<file path="src/rtl/spwm_deadtime_generator.sv">
// Three-phase sinusoidal PWM: triangle carrier, valley-latched references,
// per-phase complementary gate drive with dead-time insertion and fault trip.
module spwm_deadtime_generator #(
  parameter int CARRIER_MAX = 4095,
  parameter int DEADTIME    = 50
) (
  input  logic        clk,
  input  logic        rst,
  input  logic        enable,
  input  logic [11:0] modulated_wave_1,
  input  logic [11:0] modulated_wave_2,
  input  logic [11:0] modulated_wave_3,
  input  logic        fault_in,
  input  logic        fault_clear,
  output logic [2:0]  gate_hi,
  output logic [2:0]  gate_lo,
  output logic [11:0] carrier,
  output logic        carrier_valley,
  output logic        fault_latched
);

  localparam logic [11:0] CMAX = 12'(CARRIER_MAX);
  localparam logic [7:0]  DT   = 8'(DEADTIME);

  typedef enum logic [1:0] {LO_ON, DEAD, HI_ON} state_e;

  logic [11:0]       carrier_q, carrier_d;
  logic              dir_up_q, dir_up_d;
  logic              valley_q, valley_d;
  logic              fault_q, fault_d;
  logic [2:0][11:0]  shadow_q, shadow_d;
  logic [2:0][11:0]  refs;
  logic [2:0]        cmp_q, cmp_d;
  logic [2:0]        tgt_hi_q, tgt_hi_d;
  logic [2:0][7:0]   cnt_q, cnt_d;
  state_e            state_q [3];
  state_e            state_d [3];
  logic [2:0]        gate_hi_q, gate_hi_d;
  logic [2:0]        gate_lo_q, gate_lo_d;
  logic              run, force_dead;

  assign refs = {modulated_wave_3, modulated_wave_2, modulated_wave_1};

  always_comb begin
    carrier_d  = carrier_q;
    dir_up_d   = dir_up_q;
    shadow_d   = shadow_q;
    tgt_hi_d   = tgt_hi_q;
    cnt_d      = cnt_q;
    gate_hi_d  = '0;
    gate_lo_d  = '0;
    cmp_d      = '0;
    for (int n = 0; n < 3; n++) state_d[n] = state_q[n];

    run        = enable & ~fault_q;
    fault_d    = fault_in | (fault_q & ~fault_clear);
    force_dead = ~run | fault_in;
    valley_d   = run && (carrier_q == 12'd0);

    if (!run) begin
      carrier_d = 12'd0;
      dir_up_d  = 1'b1;
    end else if (dir_up_q) begin
      if (carrier_q == CMAX) begin
        carrier_d = CMAX - 12'd1;
        dir_up_d  = 1'b0;
      end else begin
        carrier_d = carrier_q + 12'd1;
      end
    end else begin
      if (carrier_q == 12'd0) begin
        carrier_d = 12'd1;
        dir_up_d  = 1'b1;
      end else begin
        carrier_d = carrier_q - 12'd1;
      end
    end

    for (int n = 0; n < 3; n++) begin
      if (valley_d) shadow_d[n] = (refs[n] > CMAX) ? CMAX : refs[n];
      cmp_d[n] = shadow_q[n] > carrier_q;

      if (force_dead) begin
        state_d[n]  = DEAD;
        tgt_hi_d[n] = 1'b0;
        cnt_d[n]    = DT;
      end else begin
        case (state_q[n])
          LO_ON: if (cmp_q[n]) begin
            state_d[n]  = DEAD;
            tgt_hi_d[n] = 1'b1;
            cnt_d[n]    = DT;
          end
          HI_ON: if (!cmp_q[n]) begin
            state_d[n]  = DEAD;
            tgt_hi_d[n] = 1'b0;
            cnt_d[n]    = DT;
          end
          DEAD: begin
            // A demand flip during dead time restarts the full interval.
            if (cmp_q[n] != tgt_hi_q[n]) begin
              tgt_hi_d[n] = cmp_q[n];
              cnt_d[n]    = DT;
            end else if (cnt_q[n] <= 8'd1) begin
              state_d[n] = tgt_hi_q[n] ? HI_ON : LO_ON;
            end else begin
              cnt_d[n] = cnt_q[n] - 8'd1;
            end
          end
          default: begin
            state_d[n]  = DEAD;
            tgt_hi_d[n] = 1'b0;
            cnt_d[n]    = DT;
          end
        endcase
      end
      gate_hi_d[n] = (state_d[n] == HI_ON);
      gate_lo_d[n] = (state_d[n] == LO_ON);
    end
  end

  always_ff @(posedge clk) begin
    if (rst) begin
      carrier_q <= '0;
      dir_up_q  <= 1'b1;
      valley_q  <= 1'b0;
      fault_q   <= 1'b0;
      shadow_q  <= '0;
      cmp_q     <= '0;
      tgt_hi_q  <= '0;
      cnt_q     <= {3{DT}};
      gate_hi_q <= '0;
      gate_lo_q <= '0;
      for (int n = 0; n < 3; n++) state_q[n] <= DEAD;
    end else begin
      carrier_q <= carrier_d;
      dir_up_q  <= dir_up_d;
      valley_q  <= valley_d;
      fault_q   <= fault_d;
      shadow_q  <= shadow_d;
      cmp_q     <= cmp_d;
      tgt_hi_q  <= tgt_hi_d;
      cnt_q     <= cnt_d;
      gate_hi_q <= gate_hi_d;
      gate_lo_q <= gate_lo_d;
      for (int n = 0; n < 3; n++) state_q[n] <= state_d[n];
    end
  end

  assign gate_hi        = gate_hi_q;
  assign gate_lo        = gate_lo_q;
  assign carrier        = carrier_q;
  assign carrier_valley = valley_q;
  assign fault_latched  = fault_q;

endmodule

</file>
<file path="config.mk">
export PLATFORM = ihp-sg13g2
export DESIGN_NAME = spwm_deadtime_generator
export DESIGN_NICKNAME = d
export VERILOG_FILES = /design/src/rtl/spwm_deadtime_generator.sv
export SDC_FILE = /design/constraint.sdc
export NUM_CORES = 1
export LEC_CHECK = 0
export BUFFER_PORTS_ARGS = -buffer_cell sg13g2_buf_2
export CORE_ASPECT_RATIO = 1.25
export CORE_MARGIN = 20
export CORE_UTILIZATION = 41
export CTS_BUF_LIST = sg13g2_buf_4
export DETAILED_ROUTE_END_ITERATION = 10
export GPL_TIMING_DRIVEN = 0
export HOLD_SLACK_MARGIN = 0.06
export PLACE_DENSITY = 0.65
export SYNTH_ARGS = -nofsm -noshare
export SYNTH_HDL_FRONTEND = slang
export SYNTH_SLANG_ARGS = --single-unit
export TNS_END_PERCENT = 20
</file>
<file path="constraint.sdc">
create_clock -name clk -period 1.4 [get_ports clk]
set_input_delay 0.28 -clock clk [delete_from_list [all_inputs] [get_ports clk]]
set_output_delay 0.28 -clock clk [all_outputs]
set_load 0.02 [all_outputs]
</file>
== After elaboration in Yosys (flattened, before gate mapping) ==
Memory sizes are Yosys's and may differ from the RTL's.
Index checks and enable logic that the tools add are counted.
Operators by class
  $add $sub $neg: 5
  multiply operators: 0
  divide/modulo/power cells: 0
  order comparisons: 6
  equal/unequal tests: 25
  shift-type cells: 0
  muxes and demuxes: 60
  bitwise operators: 10
  reductions and logical operators: 16
Operators with widths (count)
  $mux W8: 12
  $pmux W8 S3: 3
  $mux W2: 21
  $gt A12 B12 Y1: 3
  $mux W12: 3
  $le A8 B1 Y1 const B: 3
  $sub A8 B1 Y8 const B: 3
  $ne A2 B2 Y1 const B: 9
  $pmux W2 S3: 3
  $reduce_and A3 Y1: 6
  $mux W1: 15
  $add A12 B1 Y12 const B: 1
  $eq A12 B12 Y1 const B: 1
  $eq A2 B2 Y1 const B: 6
  $logic_not A12 Y1: 1
  $logic_not A2 Y1: 6
  $sub A12 B1 Y12 const B: 1
  $ne A3 B3 Y1 const B: 3
  $pmux W1 S3: 3
  $eq A2 B1 Y1 const B: 3
  $or A1 B1 Y1: 5
  $reduce_or A2 Y1: 2
  $ne A1 B1 Y1: 3
  $not A1 Y1: 3
  other kinds (2): 3
Word-level totals
  bits in registers: 87
  latch bits: 0
  bits in writable memories: 6
  memory bits (read-only): 0
  input port bits: 41
  output and inout bits: 20
  word-level logic and storage cells: 139
  memories kept: 1
Memory list
  state_q: depth 3, bits a word 2, read ports 3, clocked after memory_dff 0, wr ports 3, RTL line 36  | state_e state_q [3];

== Depth between registers and ports, before layout ==
Gate-level depths: netlist (run 1).
  word-level depth: 6
  mapped depth: 9
  gate-level depth less buffers: 6

== Worst setup path after synthesis (run 1) ==
No wires, ideal clock.
  kind: register to register
  start point: register carrier_q[8], in the netlist carrier[8]
  end point: register shadow_q[3] (netlist name)
  library setup time: 0.132 ns
  arrival time: 1.204 ns
  data required time: 1.268 ns
  slack: 0.063 ns
  cell stages (with the launch flop): 10
  buffers on the path: 3
  period minus slack after synthesis: 1.337 ns
  cell sequence: dfrbpq_1 -> buf_16 -> nor3_2 -> and2_2 -> nand4_1 -> or2_1 -> buf_8 -> buf_16 -> nand2_2 -> a21oi_2
On the way
  longest elaborated chain between the ends: 2
RTL lines
  start: declaration: RTL line 27  | logic [11:0] carrier_q, carrier_d;
  start signal: assignment: RTL line 136  | carrier_q <= carrier_d;
  $logic_not A12 Y1: RTL line 58  | valley_d = run && (carrier_q == 12'd0);
  $logic_and A1 B1 Y1: RTL line 58
  end signal: assignment: RTL line 140  | shadow_q <= shadow_d;
  end: declaration: RTL line 31  | logic [2:0][11:0] shadow_q, shadow_d;
No other way between the ends.
A chain may end at the register's enable or synchronous reset.

== Final worst setup path (run 1) ==
  start point: register carrier_q[8], in the netlist carrier[8]
  end point: register shadow_q[31] (netlist name)
Same word-level chain as after synthesis.

==> results of run 1 <==
[flip-flops by register name, summed over array words and instances (netlist names)]
register        count
tgt_hi_q            3
carrier            12
gate_hi             3
cnt_q              24
gate_lo             3
carrier_valley      1
fault_latched       1
state_q             3
cmp_q               3
shadow_q           36
dir_up_q            1
[path summary, 6_finish.rpt]
check,start,endpoint,depth (start not counted),slack (ps)
worst min-delay path,modulated_wave_1[2],shadow_q[2]$_SDFFE_PP0P_,3,140
worst min register to register,cnt_q[7]$_SDFFE_PP0P_,cnt_q[7]$_SDFFE_PP0P_,1,280
worst max register to register,carrier[8]$_SDFF_PP0_,shadow_q[31]$_SDFFE_PP0P_,12,40
worst max-delay path,carrier[8]$_SDFF_PP0_,shadow_q[31]$_SDFFE_PP0P_,12,40
[where the power goes]
part           internal [mW]  total (mW)  switching [mW]
Combinational          0.355       0.716           0.361
Sequential              3.53        3.59          0.0598
Clock                  0.456        1.04           0.588
Total                   4.34        5.35            1.01
[Yosys cell counts (11+ instances only)]
cell type	instances	area (sq um)
buf_2	11	99.8
nor3_1	27	245
a21oi_2	30	435
nor4_1	15	163
dfrbpq_1	90	4410
nand3_1	20	181
a21oi_1	45	408
xnor2_1	18	261
nor2_1	42	305
xor2_1	12	174
a221oi_1	11	160
o21ai_1	39	354
buf_1	26	189
nand2_2	60	653
nand2b_1	43	390
nand2_1	38	276
inv_1	32	174
nor2b_1	27	245
[kinds of logic (layout without fill, tap and decap cells)]
kind of cell,count (synthesis),count (layout),synth area share (%)
buf+inv,80,211,8.39
compound gates,136,136,14.5
mux,2,2,0.355
other cells,1,90,0.0711
xor+xnor,30,30,4.26
simple gates,317,317,29.3
flops,90,90,43.2
[per-stage QoR]
stage	setup TNS (ps)	hold slack (ps)	util, %
after global routing	-654	89.5	52.3
after detailed placement	-34570	269	48.5
final	0	139	52.3
after global placement	-4240	267	47.6
after floorplan	0	257	-
after CTS	-22.4	121	51.4
[layout by cell type (no fill, tap or decap), drive strengths merged, types with 7 or more instances in the layout]
master / instances
buf: 173
tiehi: 90
nand4: 7
nor2: 44
o21ai: 39
xor2: 12
xnor2: 18
a22oi: 10
nand2b: 43
nand2: 98
a221oi: 11
nor4: 16
dfrbpq: 90
nor2b: 27
inv: 38
a21oi: 75
and2: 10
nand3: 20
nor3: 30
[final cells by class]
class                      instances  area (sq um)
fill                            1384         11400
multi-input combinational        485          5040
sequential                        90          4430
timing repair buffer             115          1360
tie                               90           653
buffer                            41           595
clock buffer                      17           247
inverter                          32           176
clock inverter                     6          32.7
[worst reg2reg max path: cells and delay by family (launching register included)]
family / cells / stage delay (ps)
buf+inv: 6 / 510
compound gates: 1 / 60
flops: 1 / 210
simple gates: 5 / 460
[metal layers]
layer   global-route usage, %  routed length, um
Metal2                   19.5              11900
Metal3                   9.85               8060
Metal4                  0.362               1070
Metal5                      0                  0
[timing repair]
action	4_1_cts	5_1_grt
pin swaps	19	29
endpoints found under the hold margin	0	0
resized for setup	66	26
setup buffers	12	14
setup endpoints to repair	68	58
==> results.yml, run 1 <==
placed_design:
  hpwl_mm: 16.4
  dpl-instance-area_sq_um: 11600
  gp_congestion: 0.521
  io_buffer_count: 59
  pre_cts_ws_ps: -905
  dp.cells: 834
final_layout:
  final_nets: 913
  diodes: 0
  area_delta_synth_final_pct: 22.6
  drive_above_1_share_pct: 28.1
  design_area_sq_um: 12500
  instances_no_fill: 876
timing:
  slew_viol_final: 0
  min_period_over_period_pct: 96.8
  skew_ps: 14.0
  report.final.setup_viol: 0
  fmax_mhz: 738
  tightestPinTransition_ps: 317
  hold_viol_final: 0
  rsz0062_at_grt: "yes"
  fin_ws_ps: 44.4
  drv_fanout: 1
  slew_headroom_pct: 87.4
  layout_min_cycle_time_ps: 1360
clock_tree:
  clk_pin_slew_worst_paths_ps: 50
  cts.htree.levels: 4
  ctsHoldBuffers: 0
  cts_sinks: 90
  clock_path_buffers: 2
  clk_latency_ps: 300
  numCtsBuffers: 17
  clockRootBuffer: "buf_4"
  cts_tree: "done"
global_route:
  grt_usage_pct: 7.14
  grt_pass1_wl_mm: 32.2
  grt_pass1_vias: 4918
  grt_max_degree: 17
  overflow: 0
  antenna_found_initial: 0
drt:
  drtIter0Drc: 321
  vias: 5061
  drc: 0
  drt-total-wl_mm: 21.0
  viasPerCell: 5.78
  antenna_left: 0
  wl_per_cell_um: 24.0
  first_pass_iters: 4
pwr:
  power.total_mw: 5.35
  cellLeakagePower_nw: 781
  pwr_density_cell_nw_per_um2: 428
  ir_worst_vdd_mv: 5.94
setup_path:
  critPathLaunchType: "flop"
  cp.required_ps: 1570
  crit_buf_inv: 6
  crit_top_cell: "buf_16"
  end_kind: "flop"
  worst-endpoint-arrival_ps: 1530
  slowest_delay_ps: 210
  crit_fanout: 8
  crit_slowest_cell: "dfrbpq_2"
  crit_path_cell_trace: "buf_16, nor3_2, and2_2, nand4_1, buf_1, nor2_2, buf_8, buf_16, buf_16, buf_16, nand2_2, a21oi_2"
  criticalPathCategory: "flop to flop"
  cp_top_family: "buffers and inverters"
floorplan:
  die_area_sq_um: 39200
  taps: 0
  die_w_um: 181
  fp.dieH_um: 216
  ioPinCount: 61
  start_util_pct: 42.7
  coreArea_sq_um: 23900
  row_count: 45
synthesis:
  syn_area_per_cell_sq_um: 15.6
  ys_ff_latch: 90
  synth_area_sq_um: 10200
  synth-seq-area-share_pct: 43.2
  yosys_warnings: 2
  synth_flop_cell: "dfrbpq_1"
  netlist_instances: 656
  synth.distinct_cells: 37
status:
  status: "finished, violations left"
  violations: "max-fanout violations"
run:
  cap_violations: 0
worst_hold_path:
  hp-class: "input pin to flop"
No activity file was read; power rests on OpenSTA's default activity.
==> run 2: changes to the inputs <==
--- a/config.mk
+++ b/config.mk
@@ -14,6 +14,7 @@
 export GPL_TIMING_DRIVEN = 0
 export HOLD_SLACK_MARGIN = 0.06
 export PLACE_DENSITY = 0.65
+export REMOVE_ABC_BUFFERS = 1
 export SYNTH_ARGS = -nofsm -noshare
 export SYNTH_HDL_FRONTEND = slang
 export SYNTH_SLANG_ARGS = --single-unit
==> results.yml, run 2 (synthesis results as in run 1) <==
status:
  status: "finished, violations left"
  violations: "max-fanout violations, negative setup slack"
final_layout:
  instances_no_fill: 881
  diodes: 0
  mostFrequentLayoutCell: "tiehi"
  fillers: 1387
  regMostFlops: "shadow_q"
  final_nets: 918
  area_delta_synth_final_pct: 21.2
  drive_above_1_share_pct: 27.1
  layout_common_cells: "tiehi, dfrbpq_1, buf_2"
  largest_reg_flops: 36
timing:
  drv_fanout: 1
  hold_viol_final: 0
  setup_tns_ps: -802
  report.final.setup_viol: 37
  fin_ws_ps: -107
  layout_min_cycle_time_ps: 1510
  min_period_over_period_pct: 108
  holdWs_ps: 145
  rsz0062_at_grt: "yes"
  skew_ps: 10.2
  fmax_mhz: 664
  slew_headroom_pct: 87.1
  tightestPinTransition_ps: 324
  slew_viol_final: 0
global_route:
  grt_pass1_wl_mm: 31.2
  grt_max_degree: 17
  grt_usage_pct: 6.76
  antenna_found_initial: 0
  overflow: 0
  grt_pass1_vias: 5039
setup_path:
  startpoint: "carrier[9]$_SDFF_PP0_"
  end_kind: "flop"
  r2r-start: "carrier[9]$_SDFF_PP0_"
  cp.required_ps: 1540
  r2r_cells: 11
  criticalPathCategory: "flop to flop"
  worst-endpoint-arrival_ps: 1650
  crit_fanout: 4
  critPathLaunchType: "flop"
drt:
  vias: 5078
  wl_metal2_mm: 11.0
  drtIter0Drc: 286
  wl_per_cell_um: 22.9
  wl_metal4_mm: 1.04
  drt-total-wl_mm: 20.2
  viasPerCell: 5.76
  first_pass_iters: 4
  route.metal3.wl_mm: 8.14
  antenna_left: 0
  highest_layer: "Metal4"
  drc: 0
clock_tree:
  ctsHoldBuffers: 0
  cts.htree.levels: 4
  clk_pin_slew_worst_paths_ps: 50
  cts_sinks: 90
  numCtsBuffers: 17
  clk_latency_ps: 300
  clock_path_buffers: 2
  clockRootBuffer: "buf_4"
  cts_tree: "done"
pwr:
  clockPowerShare_pct: 19.6
  pwr_density_cell_nw_per_um2: 431
  comb_power_share_pct: 12.8
  power.switching_mw: 1.01
  ir_worst_vdd_mv: 5.61
  p_int_mw: 4.31
  cellLeakagePower_nw: 787
  power.total_mw: 5.33
  swShare_pct: 19.0
  seqPwrFrac_pct: 67.6
placed_design:
  pre_cts_ws_ps: -861
  hpwl_mm: 15.2
  dp.cells: 806
  io_buffer_count: 60
  gp_congestion: 0.517
worst_hold_path:
  hold_depth: 3
  hp-start: "modulated_wave_1[7]"
  hp-class: "input pin to flop"
floorplan:
  start_util_pct: 42.7
  die_w_um: 181
  taps: 0
  coreArea_sq_um: 23900
  ioPinCount: 61
  fp.dieH_um: 216
  die_area_sq_um: 39200
  row_count: 45
run:
  cap_violations: 0
-- run 2: cell types whose count changed in the layout (fill, tap and decap cells not counted), moves of 2 or more --
cell and change:
buf_1 +15, buf_16 -7, buf_2 -7, buf_8 +6, nand2_1 -3, nand2_2 +3, buf_4 -2
-- run 2: per-layer routing --
metal | global-route usage, % | vias to the layer above
Metal1 | - | 2646
Metal2 | 17.7 | 2263
Metal3 | 9.99 | 169
Metal4 | 0.272 | 0
Metal5 | 0 | -
-- run 2: cell type report --
cell class                 instances  area, sq um  area share (%)
sequential                        90         4430            35.8
clock inverter                     6         32.7           0.264
multi-input combinational        485         5050            40.8
tie                               90          653            5.28
timing repair buffer             161         1790            14.5
clock buffer                      17          247            1.99
inverter                          32          174            1.41
-- run 2: metrics by stage --
step,utilization [%],area [sq um]
after CTS,49.8,11900
after floorplan,-,10200
after global placement,44.8,10700
after detailed placement,46.3,11100
after global routing,51.7,12400
final,51.7,12400
-- run 2: worst paths after layout --
| check | endpoint | slack, ps |
|---|---|---|
| max | cmp_q[2]$_SDFF_PP0_ | -110 |
| min | shadow_q[7]$_SDFFE_PP0P_ | 140 |
| min reg2reg | cnt_q[7]$_SDFFE_PP0P_ | 280 |
| max reg2reg | cmp_q[2]$_SDFF_PP0_ | -110 |
-- run 2: power by group through the flow --
stage          registers [mW]  clock network (mW)  logic [mW]
3_5_place_dp             3.65                   0       0.544
3_3_place_gp             3.65                   0       0.507
5_1_grt                  3.61                1.17       0.745
4_1_cts                  3.60                1.08       0.606
2_1_floorplan            3.63                   0       0.365
6_report                 3.60                1.04       0.680
-- run 2: timing repair --
action | 4_1_cts | 5_1_grt
pin swaps | 15 | 38
endpoints found under the setup margin | 61 | 61
gates resized for setup | 63 | 45
setup buffers | 38 | 20
gates cloned | 0 | 0
-- run 2: worst max-delay path, cell delays in order (launching register included) --
cell and delay [ps]:
dfrbpq_2 210, buf_8 80, nand2b_1 80, nand4_1 170, buf_1 110, buf_1 70, buf_1 60, buf_1 70
nor4_2 160, a221oi_1 70, and2_1 90, a221oi_1 180
==> run 3: changes to the inputs <==
--- a/config.mk
+++ b/config.mk
@@ -14,7 +14,7 @@
 export GPL_TIMING_DRIVEN = 0
 export HOLD_SLACK_MARGIN = 0.06
 export PLACE_DENSITY = 0.65
-export REMOVE_ABC_BUFFERS = 1
+export SKIP_LAST_GASP = 1
 export SYNTH_ARGS = -nofsm -noshare
 export SYNTH_HDL_FRONTEND = slang
 export SYNTH_SLANG_ARGS = --single-unit
==> results.yml, run 3 (synthesis results as in run 1) <==
placed_design:
  pre_cts_ws_ps: -905
  io_buffer_count: 59
  gp_congestion: 0.521
  hpwl_mm: 16.4
timing:
  skew_ps: 14.3
  rsz0062_at_grt: "yes"
  fin_ws_ps: 13.5
  slew_headroom_pct: 87.1
  report.final.setup_viol: 0
  layout_min_cycle_time_ps: 1390
  hold_viol_final: 0
  holdWs_ps: 140
  slew_viol_final: 0
  fmax_mhz: 721
  drv_fanout: 1
  tightestPinTransition_ps: 324
  min_period_over_period_pct: 99.0
status:
  violations: "max-fanout violations"
  status: "finished, violations left"
setup_path:
  worst-endpoint-arrival_ps: 1550
  crit_buf_inv: 6
  crit_top_cell: "buf_16"
  critPathLaunchType: "flop"
  slowest_delay_ps: 210
  cp_top_family: "buffers and inverters"
  r2r_cells: 12
  r2r_setup_slack_ps: 10
  criticalPathCategory: "flop to flop"
  cp.required_ps: 1570
  crit_slowest_cell: "dfrbpq_2"
  cp.depth: 12
  end_kind: "flop"
  r2r-start: "carrier[8]$_SDFF_PP0_"
  crit_fanout: 8
  rr_endpoint: "shadow_q[19]$_SDFFE_PP0P_"
  crit_path_cell_trace: "buf_16, nor3_2, and2_2, nand4_1, buf_1, nor2_2, buf_8, buf_16, buf_16, buf_16, nand2_2, a21oi_2"
clock_tree:
  clockRootBuffer: "buf_4"
  numCtsBuffers: 17
  ctsHoldBuffers: 0
  cts.htree.levels: 4
  clock_path_buffers: 2
  clk_pin_slew_worst_paths_ps: 60
  cts_sinks: 90
  cts_tree: "done"
  clk_latency_ps: 300
drt:
  wl_metal2_mm: 11.6
  vias: 5010
  viasPerCell: 5.76
  drtIter0Drc: 311
  antenna_left: 0
  highest_layer: "Metal4"
  drt-total-wl_mm: 20.8
  wl_per_cell_um: 23.9
  first_pass_iters: 4
  wl_metal4_mm: 1.18
  route.metal3.wl_mm: 7.99
  drc: 0
worst_hold_path:
  hp-start: "modulated_wave_1[3]"
  hp-class: "input pin to flop"
  whs_endpoint: "shadow_q[3]$_SDFFE_PP0P_"
  hold_depth: 3
final_layout:
  diodes: 0
  final_nets: 907
  layout_common_cells: "tiehi, dfrbpq_1, buf_2"
  area_delta_synth_final_pct: 21.8
  drive_above_1_share_pct: 27.7
  largest_reg_flops: 36
  regMostFlops: "shadow_q"
  mostFrequentLayoutCell: "tiehi"
global_route:
  overflow: 0
  grt_max_degree: 17
  grt_usage_pct: 7.12
  antenna_found_initial: 0
  grt_pass1_wl_mm: 32.1
  grt_pass1_vias: 4909
pwr:
  cellLeakagePower_nw: 783
  pwr_density_cell_nw_per_um2: 430
  ir_worst_vdd_mv: 5.91
run:
  cap_violations: 0
floorplan:
  coreArea_sq_um: 23900
  die_area_sq_um: 39200
  row_count: 45
  die_w_um: 181
  ioPinCount: 61
  start_util_pct: 42.7
  fp.dieH_um: 216
  taps: 0
run 3: cell count changes in the layout (fill, tap and decap cells not counted), moves of 2 or more:
cell,change
dfrbpq_2,-2
buf_2,+5
dfrbpq_1,+2
buf_8,-5
nand2_2,-4
nand2_1,+4
buf_1,-18
buf_16,+6
run 3: worst reg2reg max path, stage by stage, from the launching register on:
cell and delay, ps:
dfrbpq_2 210, buf_16 90, nor3_2 110, and2_2 130
nand4_1 140, buf_1 120, nor2_2 60, buf_8 90
buf_16 80, buf_16 70, buf_16 70, nand2_2 50
a21oi_2 60
run 3: worst max path at each step:
stage	from	endpoint
after CTS	carrier[7]$_SDFF_PP0_	cmp_q[0]$_SDFF_PP0_
after global routing	carrier[4]$_SDFF_PP0_	shadow_q[14]$_SDFFE_PP0P_
after global placement	enable	cnt_q[23]$_SDFFE_PP0P_
after floorplan	carrier[8]$_SDFF_PP0_	shadow_q[3]$_SDFFE_PP0P_
final	carrier[8]$_SDFF_PP0_	shadow_q[19]$_SDFFE_PP0P_
after detailed placement	carrier[8]$_SDFF_PP0_	shadow_q[7]$_SDFFE_PP0P_
run 3: timing repair:
item | CTS | global route
endpoints found under the setup margin | 68 | 59
pin swaps | 12 | 12
setup buffers | 12 | 8
resized for setup | 59 | 25
run 3: report_power, final:
part	switching, mW	internal [mW]
combinational	0.358	0.352
clock	0.588	0.456
sequential	0.0587	3.53
run 3: metrics by stage:
| stage | TNS [ps] | utilization [%] | instances | total power [mW] | cell area, sq um |
|---|---|---|---|---|---|
| detailed placement | -34570 | 48.5 | 834 | 4.26 | 11600 |
| global route | -1840 | 52.0 | 870 | 5.54 | 12400 |
| floorplan | 0 | - | 745 | 4.09 | 10900 |
| CTS | -200 | 51.3 | 863 | 5.37 | 12300 |
| global placement | -4240 | 47.6 | 804 | 4.22 | 11400 |
| finish | 0 | 52.0 | 870 | 5.35 | 12400 |
run 3: routing by layer:
| metal | vias up | GRT usage [%] |
|---|---|---|
| Metal1 | 2618 | - |
| Metal2 | 2199 | 19.4 |
| Metal3 | 193 | 9.85 |
| Metal4 | 0 | 0.329 |
| Metal5 | - | 0 |
run 3: area by class of cell:
type	instances	area [sq um]
Fill cell	1396	11500
Sequential cell	90	4430
Multi-Input combinational cell	485	5030
Clock inverter	6	32.7
Inverter	32	176
Buffer	41	593
Timing Repair Buffer	109	1280
Clock buffer	17	247
Tie cell	90	653
